### config.mk
export PLATFORM = ihp-sg13g2
export DESIGN_NAME = tour_cmd_sched
export DESIGN_NICKNAME = d
export VERILOG_FILES = /design/src/rtl/tour_pkg.sv /design/src/rtl/tour_move_decode.sv /design/src/rtl/tour_cmd_sched.sv
export SDC_FILE = /design/constraint.sdc
export NUM_CORES = 1
export LEC_CHECK = 0
export BUFFER_PORTS_ARGS = -buffer_cell sg13g2_buf_2
export CAP_MARGIN = 10
export CORE_MARGIN = 25
export CORE_UTILIZATION = 54
export CTS_CLUSTER_DIAMETER = 50
export DETAILED_ROUTE_END_ITERATION = 10
export HOLD_SLACK_MARGIN = 0.02
export PLACE_DENSITY = 0.87
export SKIP_LAST_GASP = 1
export SYNTH_ARGS = -nofsm -noshare
export SYNTH_HDL_FRONTEND = slang
export SYNTH_HIERARCHICAL = 1
export SYNTH_SLANG_ARGS = --single-unit
### constraint.sdc
create_clock -name clk -period 3.3 [get_ports clk]
set_input_delay 0.66 -clock clk [delete_from_list [all_inputs] [get_ports clk]]
set_output_delay 0.66 -clock clk [all_outputs]
set_load 0.03 [all_outputs]
### src/rtl/tour_pkg.sv
// Shared constants, FSM state encoding and leg type for the tour command scheduler.
package tour_pkg;

  localparam logic [3:0] OP_MOVE         = 4'h4;
  localparam logic [3:0] OP_MOVE_FANFARE = 4'h5;

  localparam logic [7:0] HEAD_N = 8'h00;
  localparam logic [7:0] HEAD_W = 8'h3F;
  localparam logic [7:0] HEAD_S = 8'h7F;
  localparam logic [7:0] HEAD_E = 8'hBF;

  localparam logic [7:0] POS_ACK = 8'hA5;
  localparam logic [7:0] ACK     = 8'h5A;

  typedef enum logic [2:0] {
    IDLE,
    VERT,
    WAIT_V,
    HORZ,
    WAIT_H
  } state_t;

  typedef struct packed {
    logic [7:0] heading;
    logic [3:0] squares;
  } leg_t;

endpackage

### src/rtl/tour_move_decode.sv
// Combinational knight-move decoder: one-hot move in, vertical and horizontal legs out.
// When several bits are set the lowest one is used; move == 0 gives two 0-square N legs.
module tour_move_decode
  import tour_pkg::*;
(
  input  logic [7:0] move,
  output leg_t       vert,
  output leg_t       horz
);

  logic [7:0] sel;

  genvar gi;
  generate
    for (gi = 0; gi < 8; gi++) begin : g_low
      if (gi == 0) begin : g_first
        assign sel[gi] = move[gi];
      end else begin : g_rest
        assign sel[gi] = move[gi] & ~(|move[gi-1:0]);
      end
    end
  endgenerate

  always_comb begin
    vert = '{heading: HEAD_N, squares: 4'd0};
    horz = '{heading: HEAD_N, squares: 4'd0};
    case (sel)
      8'h01: begin vert = '{HEAD_N, 4'd2}; horz = '{HEAD_W, 4'd1}; end
      8'h02: begin vert = '{HEAD_N, 4'd2}; horz = '{HEAD_E, 4'd1}; end
      8'h04: begin vert = '{HEAD_N, 4'd1}; horz = '{HEAD_W, 4'd2}; end
      8'h08: begin vert = '{HEAD_S, 4'd1}; horz = '{HEAD_W, 4'd2}; end
      8'h10: begin vert = '{HEAD_S, 4'd2}; horz = '{HEAD_W, 4'd1}; end
      8'h20: begin vert = '{HEAD_S, 4'd2}; horz = '{HEAD_E, 4'd1}; end
      8'h40: begin vert = '{HEAD_S, 4'd1}; horz = '{HEAD_E, 4'd2}; end
      8'h80: begin vert = '{HEAD_N, 4'd1}; horz = '{HEAD_E, 4'd2}; end
      default: ;
    endcase
  end

endmodule

### src/rtl/tour_cmd_sched.sv
// Arbitrates cmd_proc between host pass-through and replay of a solved knight's tour.
// Define TOUR_FANFARE_EN to issue every horizontal leg with the fanfare opcode.
module tour_cmd_sched
  import tour_pkg::*;
#(
  parameter int NUM_MOVES = 24
) (
  input  logic        clk,
  input  logic        RST,
  input  logic        start_tour,
  input  logic [7:0]  move,
  output logic [4:0]  mv_indx,
  input  logic [15:0] cmd_UART,
  input  logic        cmd_rdy_UART,
  output logic        clr_cmd_rdy_UART,
  output logic [15:0] cmd,
  output logic        cmd_rdy,
  input  logic        clr_cmd_rdy,
  input  logic        send_resp,
  output logic [7:0]  resp
);

`ifdef TOUR_FANFARE_EN
  localparam logic [3:0] HORZ_OP = OP_MOVE_FANFARE;
`else
  localparam logic [3:0] HORZ_OP = OP_MOVE;
`endif

  localparam logic [4:0] LAST_INDX = 5'(NUM_MOVES - 1);

  state_t     state_reg, state_next;
  logic [4:0] mv_indx_reg, mv_indx_next;
  leg_t       vert_leg, horz_leg;
  logic       last_move;

  tour_move_decode u_decode (
    .move (move),
    .vert (vert_leg),
    .horz (horz_leg)
  );

  assign mv_indx   = mv_indx_reg;
  assign last_move = (mv_indx_reg == LAST_INDX);

  always_ff @(posedge clk or posedge RST) begin
    if (RST) begin
      state_reg   <= IDLE;
      mv_indx_reg <= 5'd0;
    end else begin
      state_reg   <= state_next;
      mv_indx_reg <= mv_indx_next;
    end
  end

  always_comb begin
    state_next       = state_reg;
    mv_indx_next     = mv_indx_reg;
    cmd              = {OP_MOVE, vert_leg};
    cmd_rdy          = 1'b0;
    clr_cmd_rdy_UART = 1'b0;
    resp             = POS_ACK;
    case (state_reg)
      IDLE: begin
        cmd              = cmd_UART;
        cmd_rdy          = cmd_rdy_UART;
        clr_cmd_rdy_UART = clr_cmd_rdy;
        resp             = ACK;
        // A pending host command is left untouched and resumes after the tour.
        if (start_tour) begin
          mv_indx_next = 5'd0;
          state_next   = VERT;
        end
      end
      VERT: begin
        cmd_rdy = 1'b1;
        if (clr_cmd_rdy) state_next = WAIT_V;
      end
      WAIT_V: begin
        if (send_resp) state_next = HORZ;
      end
      HORZ: begin
        cmd     = {HORZ_OP, horz_leg};
        cmd_rdy = 1'b1;
        if (clr_cmd_rdy) state_next = WAIT_H;
      end
      WAIT_H: begin
        cmd = {HORZ_OP, horz_leg};
        if (last_move) resp = ACK;
        if (send_resp) begin
          if (last_move) begin
            state_next = IDLE;
          end else begin
            mv_indx_next = mv_indx_reg + 5'd1;
            state_next   = VERT;
          end
        end
      end
      default: state_next = IDLE;
    endcase
  end

endmodule

### ihp-sg13g2_excerpts/config.mk
# Some lines of ihp-sg13g2/config.mk
# The design's config.mk overrides what is set with ?=.
export DONT_USE_CELLS += \
sg13g2_lgcp_1 \
sg13g2_sighold \
sg13g2_slgcp_1 \
sg13g2_dfrbp_2
export CORE_MARGIN ?= 17.5
export PLACE_DENSITY ?= 0.65
export MIN_ROUTING_LAYER    ?= Metal2
export MAX_ROUTING_LAYER    ?= Metal5
### ihp-sg13g2_excerpts/tech.lef
# Some lines of ihp-sg13g2/lef/sg13g2_tech.lef
LAYER Metal1
  TYPE ROUTING ;
  DIRECTION HORIZONTAL ;
  PITCH 0.42 ;
  WIDTH 0.16 ;
END Metal1
LAYER Metal2
  TYPE ROUTING ;
  DIRECTION VERTICAL ;
  PITCH 0.48 ;
  WIDTH 0.20 ;
END Metal2
LAYER Metal3
  TYPE ROUTING ;
  DIRECTION HORIZONTAL ;
  PITCH 0.42 ;
  WIDTH 0.20 ;
END Metal3
LAYER Metal4
  TYPE ROUTING ;
  DIRECTION VERTICAL ;
  PITCH 0.48 ;
  WIDTH 0.20 ;
END Metal4
LAYER Metal5
  TYPE ROUTING ;
  DIRECTION HORIZONTAL ;
  PITCH 0.42 ;
  WIDTH 0.20 ;
END Metal5
# Some lines of ihp-sg13g2/lef/sg13g2_stdcell.lef
SITE CoreSite
  CLASS CORE ;
  SIZE 0.48 BY 3.78 ;
END CoreSite
### ihp-sg13g2_excerpts/setRC.tcl
# Some lines of ihp-sg13g2/setRC.tcl
# kohm/um and pF/um, for estimates until the routed wires are extracted.
set_layer_rc -layer Metal2 -resistance 2.53519E-03 -capacitance 1.69121E-04
set_layer_rc -layer Metal3 -resistance 1.54329E-03 -capacitance 1.82832E-04
set_layer_rc -layer Metal4 -resistance 6.31424E-04 -capacitance 1.66454E-04
set_layer_rc -layer Metal5 -resistance 6.84051E-04 -capacitance 8.57431E-05
set_wire_rc -signal -resistance 2.07259E-03 -capacitance 1.73072E-04
set_wire_rc -clock -resistance 2.48603E-03 -capacitance 1.44812E-04
### ihp-sg13g2_excerpts/cells.lib
/* Excerpt of the cell library that the flow read, with its values unchanged. It holds, for a
   selection of cell families, the type with the most instances after synthesis (run 1). It also
   covers part of the worst setup path after layout (run 1). Some of that path's arcs have their
   delay table, in full. Of an arc's conditions, only those that set its delay on the path are kept.
   Further tables are examples, with their first few index points only. Everything else is left out.
   */
/* ihp-sg13g2/lib/sg13g2_stdcell_typ_1p20V_25C.lib */
library (sg13g2_stdcell_typ_1p20V_25C) {
  delay_model : table_lookup;
  capacitive_load_unit (1,pf);
  leakage_power_unit : "1pW";
  time_unit : "1ns";
  voltage_unit : "1V";
  nom_temperature : 25;
  nom_voltage : 1.2;
  operating_conditions (sg13g2_stdcell_typ_1p20V_25C) {
    process : 1;
    temperature : 25;
    voltage : 1.2;
  }
  power_lut_template (POWER_7x7ds1) {
    variable_1 : input_transition_time;
    variable_2 : total_output_net_capacitance;
  }
  lu_table_template (TIMING_DELAY_7x7ds1) {
    variable_1 : input_net_transition;
    variable_2 : total_output_net_capacitance;
  }
  cell (sg13g2_a22oi_1) {
    area : 10.8486;
    cell_leakage_power : 138.865;
    pin (Y) {
      direction : "output";
      function : "!((A1*A2)+(B1*B2))";
      max_capacitance : 0.3;
      timing () {
        related_pin : "A2";
        timing_sense : negative_unate;
        timing_type : combinational;
        when : "(A1 * B1)";
        cell_fall (TIMING_DELAY_7x7ds1) {
          index_1 ("0.0186, 0.0966, 0.174, 0.3294, 0.6408, 1.263, 2.5074");
          index_2 ("0.001, 0.0234, 0.039, 0.0648, 0.108, 0.18, 0.3");
          values ( \
            "0.0483823, 0.143352, 0.207556, 0.313234, 0.489833, 0.783476, 1.27286", \
            "0.0785711, 0.180684, 0.24529, 0.35105, 0.527692, 0.821877, 1.31111", \
            "0.0991092, 0.213344, 0.280313, 0.387183, 0.563914, 0.857796, 1.34772", \
            "0.128457, 0.267354, 0.341973, 0.455268, 0.635353, 0.929886, 1.41931", \
            "0.169431, 0.35269, 0.443231, 0.572798, 0.768603, 1.07312, 1.56514", \
            "0.22376, 0.479604, 0.596449, 0.759849, 0.99071, 1.33081, 1.84813", \
            "0.296955, 0.653392, 0.818748, 1.03711, 1.3335, 1.7479, 2.33821" \
          );
        }
      }
      internal_power () {
        related_pin : "B2";
        rise_power (POWER_7x7ds1) {
          index_1 ("0.0186, 0.0966, 0.174");
          index_2 ("0.001, 0.0234, 0.039");
          values ( \
            "0.00281697, 0.00308297, 0.00307013", \
            "0.0025287, 0.00283682, 0.00290259", \
            "0.00258575, 0.00281569, 0.0028064" \
          );
        }
      }
    }
    pin (A1) {
      direction : "input";
      capacitance : 0.00310361;
    }
    pin (A2) {
      direction : "input";
      capacitance : 0.00309569;
    }
    pin (B1) {
      direction : "input";
      capacitance : 0.00303787;
    }
    pin (B2) {
      direction : "input";
      capacitance : 0.00301539;
    }
  }
  cell (sg13g2_buf_1) {
    area : 7.2576;
    cell_leakage_power : 110.317;
    pin (X) {
      direction : "output";
      function : "A";
      max_capacitance : 0.3;
    }
    pin (A) {
      direction : "input";
      capacitance : 0.00226339;
    }
  }
  cell (sg13g2_buf_2) {
    area : 9.072;
    pin (X) {
      direction : "output";
      function : "A";
      max_capacitance : 0.6;
      timing () {
        related_pin : "A";
        timing_sense : positive_unate;
        timing_type : combinational;
        cell_rise (TIMING_DELAY_7x7ds1) {
          index_1 ("0.0186, 0.0966, 0.174, 0.3294, 0.6408, 1.263, 2.5074");
          index_2 ("0.001, 0.0468, 0.078, 0.1296, 0.216, 0.36, 0.6");
          values ( \
            "0.0560683, 0.126202, 0.169967, 0.241918, 0.362315, 0.562233, 0.895548", \
            "0.0935084, 0.164723, 0.20844, 0.280341, 0.400506, 0.601202, 0.934418", \
            "0.117733, 0.190429, 0.234213, 0.306203, 0.42641, 0.626761, 0.960431", \
            "0.152792, 0.229717, 0.272788, 0.344359, 0.46425, 0.664215, 0.997503", \
            "0.200937, 0.287749, 0.330368, 0.401223, 0.520785, 0.719891, 1.05289", \
            "0.26609, 0.368462, 0.411913, 0.48229, 0.601108, 0.800279, 1.13212", \
            "0.354724, 0.48041, 0.528316, 0.600564, 0.719995, 0.917843, 1.24889" \
          );
        }
      }
    }
    pin (A) {
      direction : "input";
      capacitance : 0.00261926;
    }
  }
  cell (sg13g2_mux2_1) {
    area : 18.144;
    cell_leakage_power : 246.339;
    pin (X) {
      direction : "output";
      function : "(!S*A0)+(S*A1)";
      max_capacitance : 0.3;
      internal_power () {
        related_pin : "S";
        rise_power (POWER_7x7ds1) {
          index_1 ("0.0186, 0.0966");
          index_2 ("0.001, 0.0234");
          values ( \
            "0.00907677, 0.00945737", \
            "0.00898543, 0.00934673" \
          );
        }
      }
    }
    pin (A0) {
      direction : "input";
      capacitance : 0.00278055;
    }
    pin (A1) {
      direction : "input";
      capacitance : 0.00288461;
    }
    pin (S) {
      direction : "input";
      capacitance : 0.00505031;
    }
  }
  cell (sg13g2_nor3_1) {
    area : 9.072;
    pin (Y) {
      direction : "output";
      function : "!(A+B+C)";
      max_capacitance : 0.3;
      timing () {
        related_pin : "B";
        timing_sense : negative_unate;
        timing_type : combinational;
        cell_rise (TIMING_DELAY_7x7ds1) {
          index_1 ("0.0186, 0.0966, 0.174, 0.3294, 0.6408, 1.263, 2.5074");
          index_2 ("0.001, 0.0234, 0.039, 0.0648, 0.108, 0.18, 0.3");
          values ( \
            "0.0713288, 0.270165, 0.406929, 0.632144, 1.00944, 1.63824, 2.68612", \
            "0.0964829, 0.298894, 0.436026, 0.66196, 1.03993, 1.66866, 2.71678", \
            "0.112423, 0.325133, 0.462346, 0.688677, 1.06671, 1.69619, 2.74478", \
            "0.133441, 0.375226, 0.51581, 0.743072, 1.12124, 1.75103, 2.80035", \
            "0.161297, 0.45986, 0.614888, 0.851935, 1.23404, 1.86441, 2.91316", \
            "0.203621, 0.587076, 0.772111, 1.03961, 1.44614, 2.08793, 3.13766", \
            "0.268895, 0.768212, 1.00489, 1.33168, 1.80298, 2.50073, 3.58586" \
          );
        }
      }
    }
    pin (A) {
      direction : "input";
      capacitance : 0.00301098;
    }
    pin (B) {
      direction : "input";
      capacitance : 0.00302226;
    }
    pin (C) {
      direction : "input";
      capacitance : 0.00289876;
    }
  }
  cell (sg13g2_o21ai_1) {
    area : 9.072;
    cell_leakage_power : 126.64;
    pin (Y) {
      direction : "output";
      function : "!((A1+A2)*B1)";
      max_capacitance : 0.3;
    }
    pin (A1) {
      direction : "input";
      capacitance : 0.00337155;
    }
    pin (A2) {
      direction : "input";
      capacitance : 0.0033406;
    }
    pin (B1) {
      direction : "input";
      capacitance : 0.00320963;
    }
  }
}
-- Yosys cells after proc, flatten, opt, wreduce, memory -nomap -nowiden
Index checks and enable logic that the tools add are counted.
- logic and storage cells: 74
- bits in registers: 8
- input bits: 30
- output and inout bits: 31
- bitwise gates (word level): 14
- $add $sub $neg: 1
- mux-type cells: 18
- equality and inequality tests: 19
- reductions and logical operators: 20
- operators with widths (operator ; count):
    $pmux W12 S4 ; 1
    $pmux W11 S4 ; 1
    $pmux W16 S2 ; 1
    $reduce_or A2 Y1 ; 11
    $pmux W8 S2 ; 1
    $mux W3 ; 5
    $mux W5 ; 3
    $pmux W3 S5 ; 1
    $ne A2 B2 Y1 const B ; 6
    $pmux W5 S2 ; 1
    $eq A8 B1 Y1 const B ; 1
    $eq A8 B2 Y1 const B ; 1
    $eq A8 B3 Y1 const B ; 1
    $eq A8 B4 Y1 const B ; 1
    $eq A8 B5 Y1 const B ; 1
    $eq A8 B6 Y1 const B ; 1
    $eq A8 B7 Y1 const B ; 1
    $eq A8 B8 Y1 const B ; 1
    $mux W8 ; 1
    $and A1 B1 Y1 ; 7
    $not A1 Y1 ; 7
    $reduce_or A7 Y1 ; 1
    $eq A3 B2 Y1 const B ; 2
    $reduce_or A6 Y1 ; 1
    other kinds (13) ; 14

-- Longest topological paths before layout
Gate-level depths: netlist (run 1).
- word-level depth: 7
- gate-level depth with buffers: 7
- gate-level depth less buffers: 6

-- By module
Netlist (run 1), hierarchy kept.
- by module, submodules not included (module ; cells an instance ; seq. area each (um2) ; instances ; area an instance (um2)):
    tour_cmd_sched ; 147 ; 391.9 ; 1 ; 1894.6
    tour_move_decode ; 36 ; 0.0 ; 1 ; 297.6

-- Worst setup path after synthesis (run 1)
No wires, ideal clock.
- kind: input to output
- from: input move[1]
- to: output cmd[10]
- stages on the path: 5
- required time: 2.640 ns
- data arrival time: 1.549 ns
- slack: 1.091 ns
- path buffers: 1
- cell sequence: or2_1 -> nor3_1 -> buf_1 -> a22oi_1 -> o21ai_1
- RTL lines (what ; line ; source):
    start, declared ; tour_cmd_sched.sv:11 ; input logic [7:0] move,
    end, declared ; tour_cmd_sched.sv:16 ; output logic [15:0] cmd,

-- Worst setup path after layout (run 1)
- from: input move[1]
- to: output cmd[9]
- longest elaborated chain between the ends: 7
- elaborated cells on any way between the ends: 38
- those cells by class: eq/ne (8); mux (3); bitwise (13); reduce/logical (14)
- ends and longest elaborated chain (what ; line ; source):
    $reduce_or A7 Y1, or another cell as far along ; tour_move_decode.sv:19 ; assign sel[gi] = move[gi] & ~(|move[gi-1:0]);
    $not A1 Y1 ; tour_move_decode.sv:19 ;
    $and A1 B1 Y1 ; tour_move_decode.sv:19 ;
    $eq A8 B1 Y1, or another cell as far along ; tour_move_decode.sv:27 ; case (sel)
    $reduce_or A2 Y1 (no source line) ; n/a ;
    $pmux W11 S4 or $pmux W12 S4 (tied branches) ; tour_move_decode.sv:27 ;
    $pmux W16 S2 (*) ; tour_cmd_sched.sv:62 ; case (state_reg)
Every way passes the cells marked *; elsewhere a longest branch is shown, timed or not.

-- Cells and area after synthesis (run 1), for the excerpt's cell types
- cells by type (cell type ; count ; area (um2)):
    a22oi_1 ; 39 ; 423.1
    buf_1 ; 28 ; 203.2
    o21ai_1 ; 21 ; 190.5
    mux2_1 ; 14 ; 254.0
    buf_2 ; 7 ; 63.5
    nor3_1 ; 1 ; 9.1
    types not in the excerpt (24) ; 73 ; 1048.7
    total ; 183 ; 2192.1

-- Slew, load and delay along the final worst setup path (run 1)
With extracted wires. A load is pins plus wire; the timer also models wire resistance, so a delay can differ from the table's value at that load.
- kind: input to output
- arrival at the input port: 0.6600 ns
- arcs (cell type ; timing arc ; edge in and out ; input wire delay (ns) ; input transition (ns) ; output load (pF) ; cell delay (ns) ; arrival at the output (ns)):
    buf_2 ; A to X ; fall to fall ; 0.0001 ; 0.0001 ; 0.0103 ; 0.0648 ; 0.7249
    or2_1 ; A to X ; fall to fall ; 0.0001 ; 0.0276 ; 0.0084 ; 0.1176 ; 0.8426
    nor3_1 ; B to Y ; fall to rise ; 0.0001 ; 0.0424 ; 0.0233 ; 0.2775 ; 1.1202
    buf_1 ; A to X ; rise to rise ; 0.0003 ; 0.3155 ; 0.0241 ; 0.2016 ; 1.3221
    buf_1 ; A to X ; rise to rise ; 0.0002 ; 0.1061 ; 0.0329 ; 0.1781 ; 1.5004
    a22oi_1 ; A2 to Y ; rise to fall ; 0.0003 ; 0.1398 ; 0.0050 ; 0.1094 ; 1.6100
    mux2_1 ; A0 to X ; fall to fall ; 0.0000 ; 0.0775 ; 0.0079 ; 0.1440 ; 1.7541
    o21ai_1 ; B1 to Y ; fall to rise ; 0.0001 ; 0.0484 ; 0.0076 ; 0.0602 ; 1.8145
    buf_2 ; A to X ; rise to rise ; 0.0001 ; 0.1143 ; 0.0329 ; 0.1486 ; 1.9632
- data arrival time: 1.9636 ns
- required time: 2.6400 ns
- slack: 0.6764 ns

==> results of run 1 <==
[layer usage]
layer	share of wire	GRT usage	vias up
Metal1	-	-	753
Metal2	0.52	0.175	693
Metal5	0	0	-
Metal3	0.44	0.0976	69
Metal4	0.041	0	0
[through the flow]
stage | total power [mW] | instances | utilization | worst slack [ps]
5_1_grt | 1.06 | 234 | 0.687 | 529
6_report | 0.990 | 234 | 0.687 | 676
3_5_place_dp | 0.949 | 231 | 0.679 | 697
3_3_place_gp | 0.923 | 231 | 0.679 | 792
2_1_floorplan | 0.751 | 188 | - | 1090
4_1_cts | 0.990 | 234 | 0.687 | 700
[worst max-delay path, stage by stage]
cell and delay (ps):
buf_2 60, or2_1 120, nor3_1 280, buf_1 200, buf_1 180, a22oi_1 110
mux2_1 140, o21ai_1 60, buf_2 150
[cell families after synthesis]
group	share of synthesized area
xor gates and xnor gates	0.0132
other	0.00331
and+or+nand+nor	0.183
muxes	0.116
AOI/OAI and AO/OA	0.333
DFF	0.179
buffers and inverters	0.173
[area by class of cell]
type                       instances  area, um2
inverter                           8       43.5
timing repair buffer              80        689
tie                                6       43.5
sequential                         8        392
clock buffer                       3       27.2
fill                             201       1190
multi-input combinational        129       1420
[worst max path at each step]
stage / start / to / slack, ps
3_3_place_gp: move[1] / cmd[10] / 790
5_1_grt: move[1] / cmd[9] / 530
6_report: move[1] / cmd[9] / 680
2_1_floorplan: move[1] / cmd[10] / 1090
4_1_cts: move[1] / cmd[9] / 700
3_5_place_dp: move[1] / cmd[9] / 700
[where the power goes]
group          total, mW  switching (mW)  internal, mW
registers          0.170          0.0124         0.158
logic              0.780           0.500         0.280
clock network     0.0398          0.0217        0.0180
total              0.990           0.534         0.456
[placed cells by master (no fill, tap or decap), drive strengths merged, types with 2 or more instances in the layout]
cell    instances
a21oi           7
nand2           9
a221oi          2
o21ai          21
a22oi          39
tielo           6
and2            6
nand4           3
nor4            2
inv             8
nor2           10
nor3            4
dfrbpq          8
buf            83
nand2b          4
mux2           14
==> results.txt, run 1 <==
* Post-route design area: 2610 um2
- Number of hold violations in the final report: 0
* Slew of the pin with the lowest slew margin: 339 ps
- Antenna diode instance count: 0
- Post-CTS sizing: 0
- Most frequent cells after synthesis: 39 x a22oi_1, 28 x buf_1, 21 x o21ai_1, 14 x mux2_1
- Number of synthesis warnings: 4
* Average cell area after synthesis: 12.0 um2
- Final critical path time including I/O delays and setup: 2620 ps
- Die Span Y: 114 um
* Detail Placement HPWL: 5200 um
* Post-synthesis sequential area ratio: 0.179
- Of all nets on the critical path, the largest fanout is 8.
- After routing, the total negative slack on setup checks comes to 0 ps.
- WL Metal4: 250 um
* Terminus of the critical flop-to-flop path: mv_indx[4]
- For this design, the CTS-stage hold fixing added 0 buffers.
- Initial DRT Pass Iterations: 4
* Layout cell share with drive strength beyond 1: 0.299
* RSZ-0062 raised after global routing: false
* Number of buffers inserted during clock tree synthesis: 3
* Hold Path Sink: mv_indx[2]
- Post-route DRC: 0
* Post-CTS setup repair buffer count: 0
* Synth top area share: 0.193
- Final number of setup-violating endpoints: 0
- STA puts the critical path data required time at 2640 ps.
* Clock H-tree levels: 1
- Summed over all nets, wire length on Metal3 after detailed routing comes to 2710 um.
- Routed wire length: 6130 um
- Clock tree synthesis found a total of 8 sinks.
- The flow inserted 0 tap cells.
* Number of pins exceeding their max-slew limit in the final report: 0
- Starting Density: 0.577
- Routed WL per cell: 26.2 um
- Dividing the final minimum period by the clock period gives 0.795.
- By area the synthesized netlist is led by a22oi_1 19%, dfrbpq_1 18%, mux2_1 12%, buf_1 9.3%, o21ai_1 8.7%.
* Reg2reg start: state_reg[0]
* Cell taking the most area after synthesis: a22oi_1
* Category of the worst setup path launch point: input port
- Result of the run: completed
- Core area: 3800 um2
* Max-cap violation count: 0
* Die Footprint: 12,900 um2
- Worst Hold Launch: mv_indx[2]
- After detailed placement, the total cell area comes to 2580 um2.
* Depth of the worst hold-timing path: 2
- Metal2 layer wirelength in the final routing: 3170 um
* Clock tree from TritonCTS: built
- Layout Nets: 266
- Antenna Violating Nets Remaining: 0
- First-pass GRT wire length: 9530 um
- The max-fanout violation count came to 0.
* Setup slack of the most critical reg-to-reg path: 1910 ps
- Synthesis produced a netlist whose cell count is 183.
- Gr ovfl total: 0
* Global placer's final weighted congestion: 0.574
- Global-route usage over all layers: 0.0658
* Flip-flop count of the largest register, all copies and words added: 5
- Worst hold slack across all endpoints: 349 ps
- Summing over every cut layer, the via total after detailed routing is 1,515.
- In this run the horizontal extent of the chip is 114 um.
* Netlist Area Pre-Place: 2190 um2
- Detailed Route Iter0 Violations: 113
- Buffers on Ports: 60
* Arrival time worst endpoint: 1960 ps
- Between clock sinks in the finished design, the worst skew comes to 4.43 ps.
- Counting cells, the worst reg-to-reg path comes to 6.
* Crit end category: output pin
- At the later pin of the worst-skew pair, clock insertion delay measures 160 ps.
- The floorplan has 16 rows.
* Number of global-route vias before repair: 1,472
* Most frequent cell after synthesis: a22oi_1
- Pin count of the biggest net entering global routing: 9
- Static timing analysis puts the maximum clock frequency at 0.381 GHz.
- In this run the tightest slew margin relative to its limit is 0.865.
* Area delta synth->final: 19.0%
- Summed over all cells, the static leakage comes to 91.2 nW.
- CTS max path bufs: 2
- Post-synth top flop: dfrbpq_1
* Hold/Removal Path Class: reg2reg
* Start-to-end type of the worst setup path: in2out
* Clock transition at the registers of the reported paths: 50 ps
* Detail-routed via count per cell: 6.47
- Power per cell area: 379 nW/um2
* Worst ir drop on vdd: 4.38 mV
* Number of top-level pins: 61
- Counting distinct cell types in the post-synthesis netlist gives 30.
* Number of antenna violations at the first check in global routing: 0
- Root Buffer: buf_2
- Register bit count reported by yosys: 8
Note: power is estimated with default switching activity, not from simulation.
==> inputs of run 2 (changes only) <==
- CORE_UTILIZATION: 54 -> 46
- PLACE_DENSITY: 0.87 -> 0.79
- clock period: 3.3 -> 2.2 ns (I/O delays scaled with it)
==> run 2 against run 1 <==
- combinational power rose by 46%
- critical path type unchanged
- worst hold slack got worse by 6.1 ps
- sequential share of layout area fell by 0.083 points
- non-clock buffer count rose by 2
- critical path depth fell by 1
- utilization fell by 8.7 points
- worst setup slack got worse by 390 ps
- count of clock-buffer cells in the layout did not move
- highest routed layer unchanged
- die area rose by 9.6%
- via count fell by 7.5%
- largest cell class unchanged
==> results.txt, run 2 (synthesized netlist as in run 1, its figures left out) <==
- The run finished with clean final reports.
- Gr ovfl total: 0 (unchanged)
* Die Span Y: 119 um (+4.7%)
* Count of hold-fix buffers inserted at cts: 0 (unchanged)
- Category of the worst setup path launch point: input port
- The total of max-cap violations came to 0 (unchanged).
- Number of top-level pins: 61 (unchanged)
- Switching Fraction: 0.530 (-0.00963)
- Number of pins exceeding their max-slew limit in the final report: 0 (unchanged)
- The routed length on Metal2 came to 2910 um (-8.0%).
* Post-Place Cells: 233 (+0.87%)
* Routed Metal3 length: 2680 um (-1.2%)
* Post-CTS setup repair buffer count: 0 (unchanged)
- Routed wire length: 5700 um (-7.0%)
- The tree is rooted in a buf_2.
* Clock Sink Count: 8 (unchanged)
* Cell breakdown of the critical path: buf_2, or2_1, nor3_1, buf_1, a22oi_1, mux2_1, o21ai_1, buf_2
- The routed via count is 1,401 (-7.5%).
- The number of tap cells added at floorplan is 0 (unchanged).
* Number of global-route vias before repair: 1,415 (-3.9%)
- The portion of total power attributed to combinational logic is 0.784 (-0.004).
* Routed WL per cell: 24.2 um (-7.8%)
* Fraction of the cycle the final worst path needs: 0.870
* Antenna diode instance count: 0 (unchanged)
- The chip width came to 119 um (+4.7%).
- The quantity of I/O buffers inserted on ports was 60 (unchanged).
- The portion of total power attributed to the clock network is 0.038 (-0.002).
- Worst ir drop on vdd: 8.24 mV (+88%)
- Flip-flop count of the largest register, all copies and words added: 5 (unchanged)
- The top cell types in the final layout, fill and taps aside, are 63 x buf_2, 39 x a22oi_1, 22 x buf_1.
* Detail-routed via count per cell: 5.94 (-8.3%)
- Maximum operating frequency: 0.522 GHz
- The final antenna-violating net count was 0 (unchanged).
- Arrival time worst endpoint: 1470 ps (-490 ps)
- The clock latency of the later-clocked register in the worst-skew pair came to 150 ps (about the same).
- Global-route usage over all layers: 0.0543 (-0.0115)
- CTS max path bufs: 2 (unchanged)
- The clock transition at the registers of the reported paths was 50 ps (about the same).
- Final critical path time including I/O delays and setup: 1910 ps
- The number of H-tree levels was 1 (unchanged).
- The critical path in this run is classified as in2out.
* Initial DRT Pass Iterations: 4 (unchanged)
- The global placement routability congestion is 0.569 (-0.85%).
- The highest net fanout along the worst path came to 7 (-1).
- The sequential group share of total power was 0.178 (+0.006).
- The required arrival time at the worst endpoint came to 1760 ps (-880 ps).
* Layout cell share with drive strength beyond 1: 0.297 (-0.00254)
- Hold/Removal Path Class: reg2reg
- Non-filler cells in the finished layout: 236 (+0.85%)
- The length of routed Metal4 wiring is 108 um (-57%).
- Number of cell rows: 17 (+1)
- The buffering stage count on the worst path with inverters included is 3 (-1).
- From synthesis to final layout, the design area changed by 19.7%.
- The number of nets in the finished design was 268 (+0.75%).
- Final number of setup-violating endpoints: 0 (unchanged)
* Pin count of the biggest net entering global routing: 9 (unchanged)
* Most common library cell in the layout ignoring fill and taps: buf_2
* Post-route DRC: 0 (unchanged)
- The CTS buffer count was 3 (unchanged).
- The number of endpoints with negative hold slack in the final report was 0 (unchanged).
* Number of antenna violations at the first check in global routing: 0 (unchanged)
- Sw Pwr: 0.771 mW (+44%)
- Detail Placement HPWL: 4790 um (-7.9%)
* Starting Density: 0.501 (-0.0760)
- The max-fanout violation count came to 0 (unchanged).
* First-pass GRT wire length: 8910 um (-6.4%)
* RSZ-0062 raised after global routing: false
- The power per standard cell area came to 554 nW/um2 (+46%).
- Die Footprint: 14,200 um2 (+9.6%)
- The core area came to 4380 um2 (+15%).
- Slew of the pin with the lowest slew margin: 276 ps (-62.6 ps)
- Clock tree from TritonCTS: built
* Detailed Route Iter0 Violations: 83 (-27%)
- The internal power came to 0.684 mW (+50%).
- The highest cell delay on the worst timing path came to 230 ps (-50 ps).
- Post-CTS sizing: 0 (unchanged)
* Top cell by count, worst path: buf_2
- Crit end category: output pin
- The slowest stage of the critical path belongs to the cell nor3_1.
- Crit path max-delay family: buffers and inverters
- The leakage component of the power is 122 nW (+33%).
* Setup skew after layout: 5.11 ps (+0.681 ps)
* Rel. slew slack: 0.890 (+0.0250)
* Post-route setup TNS: 0 ps (unchanged)
-- run 2: changes by cell type in the layout (fill, tap and decap cells not counted), sizes merged --
cell,delta
buf,+2
-- run 2: final timing paths --
kind	startpoint	end	slack, ps	depth (start not counted)
hold / removal	mv_indx[2]	mv_indx[2]	340	2
min in group asynchronous	RST	state_reg[2]	670	2
setup reg to reg	state_reg[1]	mv_indx[4]	1120	5
max in group asynchronous	RST	state_reg[0]	1500	2
setup / recovery	move[1]	cmd[6]	290	8
hold reg to reg	mv_indx[2]	mv_indx[2]	340	2
-- run 2: per-layer routing --
layer,up-vias,track usage,share of wire
Metal1,760,-,-
Metal2,614,0.125,0.51
Metal3,27,0.0950,0.47
Metal4,0,0,0.019
Metal5,-,0,0
-- run 2: power by group through the flow --
stage | combinational (mW) | clock (mW) | sequential (mW)
detailed placement | 1.15 | 0 | 0.262
floorplan | 0.865 | 0 | 0.262
CTS | 1.15 | 0.0580 | 0.259
global placement | 1.14 | 0 | 0.261
finish | 1.14 | 0.0558 | 0.259
global route | 1.25 | 0.0643 | 0.262
-- run 2: worst min-delay path: cells and delay by family, from the launching register on --
kind	cells	cell delay, ps
flops	1	210
compound gates	1	60
buf+inv	1	40
-- run 2: area by class of cell --
class / count / area [um2]
Timing Repair Buffer: 82 / 704
Multi-Input combinational cell: 129 / 1420
Tie cell: 6 / 43.5
Sequential cell: 8 / 392
Fill cell: 266 / 1750
Inverter: 8 / 43.5
Clock buffer: 3 / 27.2
-- run 2: stage by stage --
| stage | power [mW] | area (um2) | utilization | hold slack (ps) | worst slack, ps |
|---|---|---|---|---|---|
| after floorplan | 1.13 | 2230 | - | 368 | 431 |
| after global placement | 1.40 | 2600 | 0.593 | 330 | 328 |
| after detailed placement | 1.41 | 2600 | 0.593 | 328 | 292 |
| after CTS | 1.47 | 2630 | 0.599 | 347 | 282 |
| after global routing | 1.58 | 2630 | 0.599 | 387 | 163 |
| final | 1.46 | 2630 | 0.599 | 343 | 285 |
==> inputs of run 3 (changes only) <==
- clock period: 2.2 -> 1.6 ns (I/O delays scaled with it)
==> run 3 against run 2 <==
- sequential share of layout area fell by 0.68 points
- count of clock-buffer cells in the layout unchanged
- largest power group unchanged
- first-iteration DRC count shrank 8.4%
- clock skew decreased by 4.0 ps
- global-route usage is essentially flat
- critical path type unchanged
- clock power is 35% higher
- highest routed layer unchanged
==> results.txt, run 3 (synthesized netlist as in run 1, its figures left out) <==
- Clk Latency, worst-skew pair: 150 ps (about the same)
- The final worst-path setup slack was 49.3 ps (-236 ps).
- End-of-flow core utilization: 0.628 (+0.0286)
- The highest net fanout along the worst path was 7 (unchanged).
- The number of optimization iterations in the first detailed-route pass was 4 (unchanged).
- The number of placed instances, taps included was 237 (+1.7%).
- The number of flip-flops in the largest register came to 5 (unchanged).
* Hold/Removal Path Class: reg2reg
- The all-layer global routing usage is 0.0540 (-0.000289).
- Detail Placement HPWL: 4870 um (+1.7%)
- Horizontal die dimension: 119 um (unchanged)
- Global placer's final weighted congestion: 0.554 (-2.7%)
- Final number of setup-violating endpoints: 0 (unchanged)
- Well-Tap Cells: 0 (unchanged)
- Number of global-route vias before repair: 1,418 (+0.21%)
- The die boundary height came to 119 um (unchanged).
- The worst clock skew on the final layout came to 1.13 ps (-3.98 ps).
- Leaving out fill and tap cells, the most frequent cell in the layout is buf_2.
- The number of endpoints with negative hold slack in the final report came to 0 (unchanged).
- The number of H-tree levels is 1 (unchanged).
* Crit end category: output pin
* Arrival time worst endpoint: 1230 ps (-240 ps)
- Post-route design area: 2750 um2 (+4.8%)
- Max-cap violation count: 0 (unchanged)
- Clock tree from TritonCTS: built
- Top cell by count, worst path: buf_2
- Detailed Route Iter0 Violations: 76 (-8.4%)
- Maximum cell stage delay along the critical path: 190 ps (-40 ps)
* Routed wire length: 5930 um (+4.0%)
- Clock transition at the registers of the reported paths: 40 ps (about the same)
* Detail-routed via count per cell: 5.98 (+0.65%)
- Non-filler cells in the finished layout: 243 (+3.0%)
- Worst ir drop on vdd: 5.46 mV (-34%)
- Number of antenna violations at the first check in global routing: 0 (unchanged)
- The final antenna-violating net count is 0 (unchanged).
- Root Buffer: buf_2
* Start-to-end type of the worst setup path: in2out
- Gr ovfl total: 0 (unchanged)
* Post-route setup TNS: 0 ps (unchanged)
- The run finished with clean final reports.
- Clock Sink Count: 8 (unchanged)
- Final critical path time including I/O delays and setup: 1550 ps
* Lkg Pwr: 119 nW (-2.1%)
- Top library cells by usage in the layout, fill and taps aside: 66 x buf_2, 39 x a22oi_1, 22 x buf_1
- The CTS buffer count was 3 (unchanged).
- The slowest stage of the critical path is the nor4_1 cell.
- Starting Density: 0.501 (unchanged)
- The power per standard cell area came to 752 nW/um2 (+36%).
- Pin count of the biggest net entering global routing: 9 (unchanged)
- Rel. slew slack: 0.887 (-0.00293)
- The quantity of I/O buffers inserted on ports was 60 (unchanged).
* Number of vias after detailed routing: 1,452 (+3.6%)
- Number of buffer and inverter stages on the critical path: 4 (+1)
- Fraction of the cycle the final worst path needs: 0.969
* Number of top-level pins: 61 (unchanged)
- The fraction of final layout cells sized beyond drive strength 1 was 0.329 (+0.0326).
* Tot Pwr: 2.07 mW (+42%)
- The overall die area is 14,200 um2 (unchanged).
- Slew of the pin with the lowest slew margin: 284 ps (+7.34 ps)
- For this run, the top clock speed supported by timing is 0.645 GHz.
* Pins over their fanout limit: 0 (unchanged)
* Number of pins exceeding their max-slew limit in the final report: 0 (unchanged)
* Cell Area, Placed: 2690 um2 (+3.5%)
- The post-route worst hold slack was 351 ps (+8.27 ps).
* Routed WL per cell: 24.4 um (+0.97%)
- Worst setup slack before clock tree synthesis: 54.3 ps (-237 ps)
* Layout Nets: 275 (+2.6%)
* Post-route DRC: 0 (unchanged)
- The kind of cell with the highest combined delay along the critical path is buffers and inverters.
- Core area: 4380 um2 (unchanged)
* Number of cell rows: 17 (unchanged)
* CTS max path bufs: 2 (unchanged)
- Category of the worst setup path launch point: input port
- Area delta synth->final: 25.4%
* WP data required: 1280 ps (-480 ps)
- First-pass GRT wire length: 8740 um (-1.9%)
* Antenna diode instance count: 0 (unchanged)
- Cell breakdown of the critical path: buf_2, nor4_1, nor3_2, buf_4, buf_8, a22oi_1, mux2_1, o21ai_1, buf_2
## run 3: where the power goes
group          switching (mW)  internal [mW]  total [mW]
Combinational            1.01          0.619        1.63
Clock                  0.0385         0.0369      0.0755
Sequential             0.0379          0.326       0.364
## run 3: repair_timing
| item | 4_1_cts | 5_1_grt |
|---|---|---|
| setup buffers | 0 | 3 |
| hold buffers | 0 | 0 |
| endpoints found under the setup margin | 0 | 7 |
| gates resized for setup | 0 | 3 |
## run 3: final timing paths
check,cells after the start,slack (ps),end,from
worst max-delay path,9,50,cmd[9],move[3]
worst min-delay path,2,350,mv_indx[2],mv_indx[2]
worst max register to register,5,410,mv_indx[4],state_reg[0]
worst min register to register,2,350,mv_indx[2],mv_indx[2]
max in group asynchronous,2,1020,mv_indx[2],RST
min in group asynchronous,2,560,mv_indx[3],RST
## run 3: layer usage
metal,wire length (um),vias to the layer above,GRT usage
Metal3,2650,26,0.0882
Metal5,0,-,0
Metal1,-,774,-
Metal2,3210,652,0.133
Metal4,77,0,0
## run 3: final cells by class
class,instances,area [um2]
clock buffer,3,27.2
fill,244,1630
inverter,8,45.4
multi-input combinational,129,1430
sequential,8,392
tie,6,43.5
timing repair buffer,89,816
## run 3: worst min-delay path, delay by kind of cell, from the launching register on
family,cells,cell delay [ps]
flops,1,210
compound gates,1,70
buf+inv,1,40
